===== src/rtl/register_dump_streamer.sv =====
// rtl/register_dump_streamer.sv - snapshot 32 registers and stream them as a framed, checksummed byte sequence
module register_dump_streamer #(
  parameter logic [7:0] SYNC_BYTE = 8'hA5,
  parameter int         NUM_REGS  = 32
) (
  input  logic        clk,
  input  logic        reset,
  input  logic        start,
  input  logic [31:0] regs [0:NUM_REGS-1],
  output logic        busy,
  output logic        done,
  output logic [7:0]  tx_data,
  output logic        tx_valid,
  input  logic        tx_ready
);

  typedef enum logic [2:0] {
    IDLE,
    SYNC,
    IDX,
    DATA,
    CSUM
  } state_t;

  localparam logic [4:0] LAST_REG = 5'(NUM_REGS - 1);

  state_t      state, state_next;
  logic [4:0]  reg_idx, reg_idx_next;
  logic [1:0]  byte_idx, byte_idx_next;
  logic [7:0]  csum, csum_next;
  logic        done_next;
  logic        capture;
  logic        xfer;
  logic [31:0] snap [0:NUM_REGS-1];
  logic [31:0] cur_word;

  // A byte moves whenever one is presented and the sink takes it; in IDLE nothing is presented.
  assign xfer     = (state != IDLE) && tx_ready;
  assign cur_word = snap[reg_idx];

  // Snapshot buffer: loaded in the same edge that accepts start, never cleared.
  always_ff @(posedge clk) begin
    if (!reset && capture) begin
      for (int i = 0; i < NUM_REGS; i++) begin
        snap[i] <= regs[i];
      end
    end
  end

  // State, counters, checksum and the done pulse.
  always_ff @(posedge clk) begin
    if (reset) begin
      state    <= IDLE;
      reg_idx  <= 5'd0;
      byte_idx <= 2'd0;
      csum     <= 8'h00;
      done     <= 1'b0;
    end else begin
      state    <= state_next;
      reg_idx  <= reg_idx_next;
      byte_idx <= byte_idx_next;
      csum     <= csum_next;
      done     <= done_next;
    end
  end

  // Next-state logic and the presented byte; tx_data is a function of state only, never of tx_ready.
  always_comb begin
    state_next    = state;
    reg_idx_next  = reg_idx;
    byte_idx_next = byte_idx;
    csum_next     = csum;
    done_next     = 1'b0;
    capture       = 1'b0;
    tx_valid      = 1'b0;
    tx_data       = 8'h00;
    busy          = 1'b0;

    case (state)
      IDLE: begin
        if (start) begin
          capture       = 1'b1;
          state_next    = SYNC;
          reg_idx_next  = 5'd0;
          byte_idx_next = 2'd0;
          csum_next     = 8'h00;
        end
      end
      SYNC: begin
        tx_valid = 1'b1;
        busy     = 1'b1;
        tx_data  = SYNC_BYTE;
        if (xfer) begin
          state_next = IDX;
        end
      end
      IDX: begin
        tx_valid = 1'b1;
        busy     = 1'b1;
        tx_data  = {3'b000, reg_idx};
        if (xfer) begin
          csum_next     = csum ^ tx_data;
          byte_idx_next = 2'd0;
          state_next    = DATA;
        end
      end
      DATA: begin
        tx_valid = 1'b1;
        busy     = 1'b1;
        case (byte_idx)
          2'd0:    tx_data = cur_word[31:24];
          2'd1:    tx_data = cur_word[23:16];
          2'd2:    tx_data = cur_word[15:8];
          default: tx_data = cur_word[7:0];
        endcase
        if (xfer) begin
          csum_next = csum ^ tx_data;
          if (byte_idx != 2'd3) begin
            byte_idx_next = byte_idx + 2'd1;
          end else if (reg_idx != LAST_REG) begin
            reg_idx_next = reg_idx + 5'd1;
            state_next   = IDX;
          end else begin
            state_next = CSUM;
          end
        end
      end
      CSUM: begin
        tx_valid = 1'b1;
        busy     = 1'b1;
        tx_data  = csum;
        if (xfer) begin
          state_next = IDLE;
          done_next  = 1'b1;
        end
      end
      default: begin
        state_next = IDLE;
      end
    endcase
  end

endmodule


===== config.mk =====
export PLATFORM = asap7
export DESIGN_NAME = register_dump_streamer
export DESIGN_NICKNAME = d
export VERILOG_FILES = /design/src/rtl/register_dump_streamer.sv
export SDC_FILE = /design/constraint.sdc
export NUM_CORES = 1
export LEC_CHECK = 0
export ABC_AREA = 1
export BUFFER_PORTS_ARGS = -buffer_cell BUFx2_ASAP7_75t_R
export CORE_UTILIZATION = 50
export CORNER = TC
export DETAILED_ROUTE_END_ITERATION = 8
export GPL_ROUTABILITY_DRIVEN = 1
export PLACE_DENSITY = 0.84
export SYNTH_ARGS = -nofsm -noshare
export SYNTH_HDL_FRONTEND = slang
export SYNTH_SLANG_ARGS = --single-unit
export TNS_END_PERCENT = 100

===== constraint.sdc =====
# times in ps, capacitances in fF
create_clock -name clk -period 410 [get_ports clk]
set_input_delay 82 -clock clk [delete_from_list [all_inputs] [get_ports clk]]
set_output_delay 82 -clock clk [all_outputs]
set_load 3 [all_outputs]

==> flow_metrics.tcl, run 1 <==
set metrics [dict create \
    outcome "finished with violations" \
    violations "max-slew violations, negative setup slack" \
    vias_in_the_first_global_route 64600 \
    clock_path_buffers 3 \
    p_leak_nw 990 \
    seq_area_frac_synth_pct 38.9 \
    critical_path.startpoint_type "flop" \
    clock_sinks 1048 \
    grt_max_degree 209 \
    tritoncts "done" \
    drc 0 \
    post_synth_main_area_contributors "DFFHQNx1_ASAP7_75t_R (39%), NAND2x1_ASAP7_75t_R (16%), OA21x2_ASAP7_75t_R (15%)" \
    yosys_most_used_dff "DFFHQNx1_ASAP7_75t_R" \
    top_layer "M7" \
    global_route.overflow_total 0 \
    numPortBuffers 1038 \
    worst_setup_slack_before_clock_tree_synthesis_ps -77.4 \
    post_synth_most_frequent_cells "NAND2x1_ASAP7_75t_R (1423), OA21x2_ASAP7_75t_R (1126), DFFHQNx1_ASAP7_75t_R (1048)" \
    setup_repair_after_global_routing_missed_its_margin "true" \
    place_congestion 0.633 \
    async_reset_ff_share_pct 0 \
    net_count_reported_at_finish 9980 \
    mappedNetlistArea_um2 785 \
    synthDominantAreaCellType "DFFHQNx1_ASAP7_75t_R" \
    synth.distinct_cells 29 \
    slew_headroom_pct -67.9 \
    maxSlewViolCount 147 \
    antenna_violating_nets_post_route 0 \
    period_minus_slack_ps 609 \
    io-pin-count 1039 \
    clkLatencyLatePin_ps 124 \
    holdPathEnd "snap[18][12]$_DFFE_PP_" \
    postSynthRegisterBits 1048 \
    syn_area_per_cell_um2 0.129 \
    timing.critical_path.required_ps 328 \
    post_route_cells_drive_above_1_share_pct 51.4 \
    critical_path.reg2reg.endpoint "snap[19][27]$_DFFE_PP_" \
    cts.htree.levels 2 \
    worst-slew-pin-transition_ps 537 \
    row_count 146 \
    whs_ps 5.06 \
    finalSetupViolCount 177 \
    finalWirelength_um 29700 \
    syn_to_final_growth_pct 33.8 \
    finalCritPeriodShare_pct 149 \
    diodes 0 \
    stdcell_count 9365 \
    m2Wirelength_um 8130 \
    finalSetupTns_ps -8288 \
    die_w_um 41.6 \
    r2r-start "state[2]$_SDFFE_PP0P_" \
    hpwlAfterDp_um 19300 \
    rrSetupSlack_ps -126 \
    track_usage_pct 18.7 \
    multi_input_comb_area_um2 428 \
    drt_pre_antenna_iters 5 \
    hold-path-cell-count 3 \
    std_cell_core_area_um2 1560 \
    layout_setup_ws_ps -199 \
    initial_core_util_pct 50.3 \
    cp-end-kind "primary output" \
    wire_length_of_the_first_global_routing_pass_um 39800 \
    synth_top_area_share_pct 38.9 \
    synthMostInstantiatedCell "NAND2x1_ASAP7_75t_R" \
    ctsRootBufferMaster "BUFx8_ASAP7_75t_R" \
    timing_worst_setup_path_type "flop to primary output" \
    max_clock_freq_ghz 1.64 \
    m3_wire_length_um 15200 \
    route.vias.total 72000 \
    die_height_um 41.6 \
    worst_ir_drop_vdd_v 0.00676 \
    critPathArrivalTime_ps 527 \
    cap_violations 0 \
    dp.cells 7404 \
    m4_wirelength_um 4200 \
    timing.critical_path.fanout_max 40 \
    hold_viol 0 \
    synth_fp_nets 7119 \
    min_from "regs[428]" \
    fp.dieArea_um2 1730 \
    path_class_of_the_lowest_slack_min_delay_path "input port to flop" \
    regArea_um2 306 \
    final_worst_clock_skew_ps 23.6 \
    initialDrtViolationCount 1444 \
    cts-buffers-inserted 57 \
    postSynthCellCount 6091 \
    path_clk_slew_ps 19 \
    fillerInstances 5864 \
    wire_per_inst_um 3.17 \
    timing.reg2reg.worst_path_depth 7 \
    synthesis.yosys.warnings 1 \
    cell_pwr_density_nw_per_um2 16600 \
    detail_route.vias_per_cell 7.69 \
]
[layout by cell type (no fill, tap or decap), drive strengths merged]
cell     instances
OA211            3
OA21          1126
XOR2             5
OR3             11
OR2             25
AO21            50
AO32             4
AO221            2
DFFHQN        1048
BUF           3356
AOI21          700
AND5             1
NAND2         1423
AND2            36
AOI22            1
CKINVDC          9
OAI21          485
INV            315
NOR2           383
NOR3             5
AOI221           1
AND3            10
[logic make-up after synthesis]
logic type	after synthesis	synth area share (%)
AOI/OAI and AO/OA	2372	33.0
DFF	1048	38.9
buffers and inverters	772	6.83
xor gates and xnor gates	5	0.102
and+or+nand+nor	1894	21.2
[worst max path at each step]
stage                  to  cells past startpoint
2_1_floorplan  tx_data[2]                     13
3_3_place_gp   tx_data[4]                     13
4_1_cts        tx_data[1]                     13
5_1_grt        tx_data[1]                     14
3_5_place_dp   tx_data[4]                     13
6_report       tx_data[0]                     12
[per-layer routing]
| layer | vias to the layer above | GRT usage, % |
|---|---|---|
| M5 | 22 | 7.75 |
| M3 | 7042 | 40.4 |
| M2 | 37900 | 36.2 |
| M7 | - | 0.00951 |
| M1 | 25700 | - |
| M6 | 4 | 0.0319 |
| M4 | 1340 | 6.87 |
[cell type report]
cell class | instances | share of cell area, %
repair inverters | 1 | 0.0111
inverters | 298 | 1.28
flip-flops and latches | 1048 | 29.1
multi-input cells | 4271 | 40.7
well taps | 366 | 1.02
clock inverters | 25 | 0.465
clock buffers | 81 | 2.06
repair buffers | 3275 | 25.3
[where the power goes]
| group | switching, mW | leakage [nW] | internal (mW) |
|---|---|---|---|
| logic | 3.48 | 714 | 3.95 |
| registers | 1.59 | 239 | 6.02 |
| clock network | 1.20 | 37.8 | 1.16 |
[metrics by stage]
stage	power (mW)	area (um2)	utilization [%]
after floorplan	13.2	785	-
after global placement	14.2	877	56.2
after detailed placement	14.3	877	56.2
after CTS	16.8	1020	65.3
after global routing	17.7	1050	67.3
final	17.4	1050	67.3
[critical path, stage by stage (launching register included)]
cell and delay [ps]:
DFFHQNx3_ASAP7_75t_R 91, BUFx6f_ASAP7_75t_R 35, BUFx12f_ASAP7_75t_R 27, AOI21x1_ASAP7_75t_R 35, NAND2x1_ASAP7_75t_R 17, AOI21x1_ASAP7_75t_R 31
OAI21x1_ASAP7_75t_R 17, AOI21x1_ASAP7_75t_R 17, OAI21x1_ASAP7_75t_R 15, AND2x2_ASAP7_75t_R 27, NAND2x1_ASAP7_75t_R 11, AO21x1_ASAP7_75t_R 19
BUFx3_ASAP7_75t_R 23
[state kept, by name, summed over array words and instances (netlist names), named ones only]
signal    flops
snap       1024
reg_idx       5
state         3
csum          8
byte_idx      2
done          1
[repair_timing]
action,4_1_cts,5_1_grt
setup buffers,4,29
resized for setup,61,89
pin swaps,19,63
endpoints found under the setup margin,16,87
endpoints found under the hold margin,1026,268
hold buffers,1505,296
cloned,9,13
No activity file was read; power rests on OpenSTA's default activity.
==> run 2: changes to the inputs <==
==> constraint.sdc (replaced) <==
# times in ps, capacitances in fF
create_clock -name clk -period 410 [get_ports clk]
set_input_delay 82 -clock clk [delete_from_list [all_inputs] [get_ports clk]]
set_output_delay 82 -clock clk [all_outputs]
set_load 5 [all_outputs]
==> run 2 against run 1 <==
Effect of this change: the flow still finishes with violations (max-slew violations, negative setup slack); combinational power increased by 3%; non-clock buffer count grew 73; sequential power about the same; final cell count rose by 0.83%; count of clock-buffer cells in the layout increased by 15; hold slack improved by 2.0 ps; sequential share of layout area is 0.22 points lower; via count rose by 2.0%; first-iteration DRC count increased by 3.6%; register-to-register slack gained 16 ps; critical endpoint is now tx_data[1]; largest cell class unchanged; largest power group is now combinational cells.
==> flow_metrics.tcl, run 2 (synthesis results as in run 1) <==
set metrics [dict create \
    worst-slew-pin-transition_ps 461 \
    layout_top_registers "snap (1024), csum (8), reg_idx (5)" \
    worst_ir_drop_vdd_v 0.00611 \
    ctsRootBufferMaster "BUFx8_ASAP7_75t_R" \
    cap_violations 0 \
    antenna_violating_nets_post_route 0 \
    pwr-share-clk_pct 14.2 \
    critPathArrivalTime_ps 542 \
    numPortBuffers 1038 \
    grt_util_m2_pct 37.2 \
    clock_sinks 1048 \
    max_clock_freq_ghz 1.60 \
    tritoncts "done" \
    cts.htree.levels 2 \
    timing.critical_path.fanout_max 17 \
    row_count 146 \
    wire_per_inst_um 3.27 \
    diodes 0 \
    hold_viol 0 \
    cp-end-kind "primary output" \
    layout_common_cells "BUFx2_ASAP7_75t_R (2867), NAND2x1_ASAP7_75t_R (1418), OA21x2_ASAP7_75t_R (1126), DFFHQNx1_ASAP7_75t_R (1043), AOI21x1_ASAP7_75t_R (700)" \
    timing_worst_setup_path_type "flop to primary output" \
    most_frequent_standard_cell_in_the_layout_excluding_fill_and_tap_cells "BUFx2_ASAP7_75t_R" \
    detail_route.vias_per_cell 7.78 \
    net_count_reported_at_finish 10100 \
    setup_repair_after_global_routing_missed_its_margin "true" \
    largest_register "snap" \
    path_clk_slew_ps 23 \
    initialDrtViolationCount 1496 \
    internal-power_mw 11.4 \
    violations "max-slew violations, negative setup slack" \
    final_cell_area_um2 1060 \
    cts-buffers-inserted 59 \
    global_route.overflow_total 0 \
    share_seq_of_total_power_pct 42.8 \
    layout_setup_ws_ps -214 \
    drt_pre_antenna_iters 7 \
    place_congestion 0.632 \
    finalSetupViolCount 98 \
    grt_max_degree 150 \
    wire_length_of_the_first_global_routing_pass_um 40100 \
    track_usage_pct 18.9 \
    initial_core_util_pct 50.3 \
    core_utilization_of_the_finished_layout_pct 67.8 \
    finalCritPeriodShare_pct 152 \
    power_switching_mw 6.38 \
    drc 0 \
    fp.dieArea_um2 1730 \
    maxSlewViolCount 94 \
    syn_to_final_growth_pct 34.8 \
    hpwlAfterDp_um 19500 \
    slew_headroom_pct -43.9 \
    die_height_um 41.6 \
    route.vias.total 73400 \
    dp.cells 7415 \
    globalRoutem4Util_pct 6.26 \
    global_route.usage.m3_pct 41.2 \
    cell_pwr_density_nw_per_um2 16800 \
    die_w_um 41.6 \
    outcome "finished with violations" \
    post_route_cells_drive_above_1_share_pct 51.6 \
    clkLatencyLatePin_ps 125 \
    path_class_of_the_lowest_slack_min_delay_path "input port to flop" \
    stdcell_count 9443 \
    dpl-instance-area_um2 878 \
    whs_ps 7.08 \
    final_worst_clock_skew_ps 22.9 \
    clock_path_buffers 3 \
    period_minus_slack_ps 624 \
    switching_share_pct 35.9 \
    critical_path.startpoint_type "flop" \
    grt_busiest_layer "M3" \
    timing.critical_path.required_ps 328 \
    power.share.combinational_pct 42.9 \
    vias_in_the_first_global_route 65000 \
    p_leak_nw 1000 \
    max_reg_flops 1024 \
    finalWirelength_um 30900 \
    io-pin-count 1039 \
    std_cell_core_area_um2 1560 \
]
[run 2: cell types whose count changed in the layout (fill, tap and decap cells not counted), sizes merged]
cell	change
INV	-8
BUF	+88
CKINVDC	-2
[run 2: path summary, 6_finish.rpt]
| check | depth (start not counted) | start | end | slack [ps] |
|---|---|---|---|---|
| setup / recovery | 15 | flop | tx_data[1] | -214 |
| hold / removal | 3 | regs[496] | snap[16][16]$_DFFE_PP_ | 7 |
| setup reg to reg | 8 | state[0]$_SDFFE_PP0P_ | snap[18][22]$_DFFE_PP_ | -109 |
| hold reg to reg | 2 | snap[12][10]$_DFFE_PP_ | snap[12][10]$_DFFE_PP_ | 66 |
[run 2: power groups by stage]
stage / Sequential (mW) / Clock, mW / Combinational, mW
final: 7.61 / 2.52 / 7.63
after floorplan: 7.38 / 0 / 5.79
after detailed placement: 7.59 / 0 / 6.74
after global placement: 7.58 / 0 / 6.66
after global routing: 7.65 / 2.57 / 7.82
after CTS: 7.49 / 2.48 / 7.10
[run 2: metal layers]
layer  wire length (um)  vias up  part of all wire [%]
M1                    -    25800                     -
M2                 8370    38400                    27
M3                15900     7618                    52
M4                 4370     1558                    14
M5                 2120       38                   6.9
M6                   46        6                  0.15
M7                   15        -                 0.049
[run 2: stage by stage]
stage	total power [mW]	setup TNS (ps)	worst slack [ps]
finish	17.8	-6243	-214
global route	18.0	-2290	-231
CTS	17.1	-1775	-210
detailed placement	14.3	-1039	-120
global placement	14.2	-941	-125
floorplan	13.2	0	18.4
[run 2: area by class of cell]
type	instances	area, um2
fillers	5680	502
multi-input cells	4271	427
flip-flops and latches	1048	306
repair buffers	3348	273
clock buffers	96	25.3
inverters	298	13.4
well taps	366	10.7
clock inverters	16	3.47
[run 2: worst max-delay path, cell delays in order, from the launching register on]
cell                  delay (ps)
DFFHQNx3_ASAP7_75t_R          74
BUFx6f_ASAP7_75t_R            28
INVx13_ASAP7_75t_R            10
BUFx12f_ASAP7_75t_R           18
BUFx12f_ASAP7_75t_R           28
BUFx12f_ASAP7_75t_R           25
NOR2x1_ASAP7_75t_R            20
OAI21x1_ASAP7_75t_R           18
AOI21x1_ASAP7_75t_R           14
OAI21x1_ASAP7_75t_R           17
AOI21x1_ASAP7_75t_R           24
OAI21x1_ASAP7_75t_R           22
AND2x2_ASAP7_75t_R            28
NAND2x1_ASAP7_75t_R           11
AO21x2_ASAP7_75t_R            30
BUFx6f_ASAP7_75t_R            22
[run 2: timing repair]
item                       in CTS  in global routing
setup buffers                  21                 31
hold endpoints to repair     1027                268
cloned                         13                 21
setup endpoints to repair      18                182
hold buffers                 1514                319
pin swaps                      83                 53
gates resized for setup        92                 56
==> run 3: changes to the inputs <==
--- a/config.mk
+++ b/config.mk
@@ -7,11 +7,13 @@
 export LEC_CHECK = 0
 export ABC_AREA = 1
 export BUFFER_PORTS_ARGS = -buffer_cell BUFx2_ASAP7_75t_R
+export CORE_MARGIN = 1.2
 export CORE_UTILIZATION = 50
 export CORNER = TC
 export DETAILED_ROUTE_END_ITERATION = 8
 export GPL_ROUTABILITY_DRIVEN = 1
-export PLACE_DENSITY = 0.84
+export HOLD_SLACK_MARGIN = 12.0
+export PLACE_DENSITY = 0.78
 export SYNTH_ARGS = -nofsm -noshare
 export SYNTH_HDL_FRONTEND = slang
 export SYNTH_SLANG_ARGS = --single-unit
==> run 3 against run 2 <==
Effect of this change: the run ends with negative setup slack unresolved; combinational power increased by 2%; clock power decreased by 8%; sequential share of layout area decreased by 0.52 points; sequential power about the same; count of clock-buffer cells in the layout decreased by 11; critical path depth decreased by 1; non-clock buffer count increased by 359; setup slack improved by 24 ps; highest routed layer unchanged.
==> flow_metrics.tcl, run 3 (synthesis results as in run 1) <==
set metrics [dict create \
    critPathArrivalTime_ps 519 \
    cp-end-kind "primary output" \
    antenna_violating_nets_post_route 0 \
    drc 0 \
    max_reg_flops 1024 \
    cts.htree.levels 2 \
    fillerInstances 6178 \
    kind_of_cell_adding_the_most_delay_to_the_critical_path "compound AO/OA/AOI/OAI gates" \
    final_cell_area_um2 1080 \
    syn_to_final_growth_pct 37.3 \
    detail_route.vias_per_cell 7.47 \
    path_class_of_the_lowest_slack_min_delay_path "input port to flop" \
    min_from "regs[64]" \
    power.share.combinational_pct 43.9 \
    total_power_mw 17.7 \
    outcome "finished with violations" \
    dpl-instance-area_um2 878 \
    timing.critical_path.required_ps 328 \
    grt_max_degree 113 \
    p_leak_nw 1010 \
    period_minus_slack_ps 601 \
    critical_path.n_buffers_inverters 5 \
    cpPeakStageDelay_ps 80 \
    layout_common_cells "BUFx2_ASAP7_75t_R (3254), NAND2x1_ASAP7_75t_R (1415), OA21x2_ASAP7_75t_R (1126), DFFHQNx1_ASAP7_75t_R (1043), AOI21x1_ASAP7_75t_R (700)" \
    io-pin-count 1039 \
    die_height_um 42.0 \
    cts-buffers-inserted 56 \
    cpMostUsedCell "AOI21x1_ASAP7_75t_R" \
    clock_sinks 1048 \
    clock_path_buffers 3 \
    finalCritPeriodShare_pct 147 \
    max_clock_freq_ghz 1.66 \
    die_w_um 42.0 \
    cell_pwr_density_nw_per_um2 16400 \
    power_switching_mw 6.29 \
    fp.dieArea_um2 1770 \
    wire_length_of_the_first_global_routing_pass_um 38200 \
    global_route.overflow_total 0 \
    hold_viol 0 \
    cap_violations 0 \
    track_usage_pct 17.7 \
    route.vias.total 73100 \
    initialDrtViolationCount 1376 \
    cp_cell_sequence "BUFx12f -> INVx13 -> BUFx3 -> BUFx6f -> AOI21x1 -> NAND2x1 -> AOI21x1 -> OAI21x1 -> AOI21x1 -> OAI21x1 -> AND2x2 -> NAND2x1 -> AO21x1 -> BUFx6f" \
    place_congestion 0.630 \
    final_worst_clock_skew_ps 20.9 \
    hpwlAfterDp_um 19500 \
    slew_headroom_pct 30.1 \
    finalSetupTns_ps -1584 \
    violations "negative setup slack" \
    share_seq_of_total_power_pct 42.9 \
    worst-slew-pin-transition_ps 224 \
    switching_share_pct 35.6 \
    most_frequent_standard_cell_in_the_layout_excluding_fill_and_tap_cells "BUFx2_ASAP7_75t_R" \
    drt_pre_antenna_iters 6 \
    timing.critical_path.slowest_stage_cell "DFFHQNx3_ASAP7_75t_R" \
    post_route_cells_drive_above_1_share_pct 53.5 \
    ctsRootBufferMaster "BUFx8_ASAP7_75t_R" \
    vias_in_the_first_global_route 63100 \
    row_count 146 \
    pwr-share-clk_pct 13.2 \
    setup_repair_after_global_routing_missed_its_margin "true" \
    finalWirelength_um 29500 \
    clkLatencyLatePin_ps 121 \
    std_cell_core_area_um2 1560 \
    largest_register "snap" \
    finalSetupViolCount 32 \
    diodes 0 \
    numPortBuffers 1038 \
    tritoncts "done" \
    net_count_reported_at_finish 10400 \
    worst_ir_drop_vdd_v 0.00731 \
    timing_worst_setup_path_type "flop to primary output" \
    layout_setup_ws_ps -191 \
    layout_top_registers "snap (1024), csum (8), reg_idx (5)" \
    maxSlewViolCount 0 \
    timing.critical_path.fanout_max 6 \
    wire_per_inst_um 3.01 \
    path_clk_slew_ps 23 \
    critical_path.startpoint_type "flop" \
    initial_core_util_pct 50.3 \
    internal-power_mw 11.4 \
]
-- run 3: cell count changes in the layout (fill, tap and decap cells not counted), sizes merged --
cell	previous run	this run
BUF	3444	3792
INV	307	310
CKINVDC	7	6
-- run 3: layout make-up --
type / instances / area [um2] / area share (%)
Clock buffer: 85 / 22.5 / 2.09
Clock inverter: 16 / 2.61 / 0.242
Inverter: 298 / 13.4 / 1.24
Multi-Input combinational cell: 4271 / 427 / 39.6
Sequential cell: 1048 / 306 / 28.4
Tap cell: 366 / 10.7 / 0.990
Timing Repair Buffer: 3707 / 295 / 27.4
Timing Repair inverter: 2 / 0.671 / 0.0622
-- run 3: final timing paths --
| path | to | slack, ps | cells past startpoint |
|---|---|---|---|
| min | snap[29][0]$_DFFE_PP_ | 16 | 3 |
| min reg2reg | snap[26][7]$_DFFE_PP_ | 65 | 2 |
| max | tx_data[2] | -191 | 14 |
| max reg2reg | csum[7]$_SDFFE_PP0P_ | -15 | 15 |
-- run 3: power by group through the flow --
stage / Sequential, mW / Combinational (mW) / Clock [mW]
detailed placement: 7.61 / 6.74 / 0
global placement: 7.61 / 6.67 / 0
finish: 7.59 / 7.78 / 2.33
floorplan: 7.38 / 5.79 / 0
global route: 7.65 / 8.03 / 2.38
CTS: 7.50 / 7.31 / 2.29
-- run 3: worst min-delay path: stages --
cell and delay [ps]:
BUFx2_ASAP7_75t_R 15, BUFx2_ASAP7_75t_R 23, OA21x2_ASAP7_75t_R 25
-- run 3: per-layer routing --
| layer | vias up | track usage, % | routed length, um |
|---|---|---|---|
| M3 | 6725 | 39.4 | 15400 |
| M4 | 1173 | 6.25 | 4100 |
| M6 | 10 | 0.00700 | 11 |
| M5 | 20 | 5.11 | 1700 |
| M1 | 26500 | - | - |
| M2 | 38700 | 34.6 | 8240 |
| M7 | - | 0.197 | 49 |
-- run 3: stage by stage --
stage / hold slack (ps) / worst slack, ps / utilization [%] / instances
floorplan: 63.4 / 18.4 / - / 6091
global placement: 64.7 / -86.2 / 56.3 / 7425
detailed placement: 64.9 / -85.6 / 56.3 / 7425
CTS: -15.4 / -190 / 65.3 / 9062
global route: 11.3 / -206 / 69.1 / 9793
finish: 16.5 / -191 / 69.1 / 9793
-- run 3: timing repair --
item	in CTS	in global routing
pin swaps	20	51
resized for setup	60	81
endpoints found under the setup margin	14	92
endpoints found under the hold margin	1034	368
gates cloned	6	5
setup buffers	19	23
hold buffers	1511	705
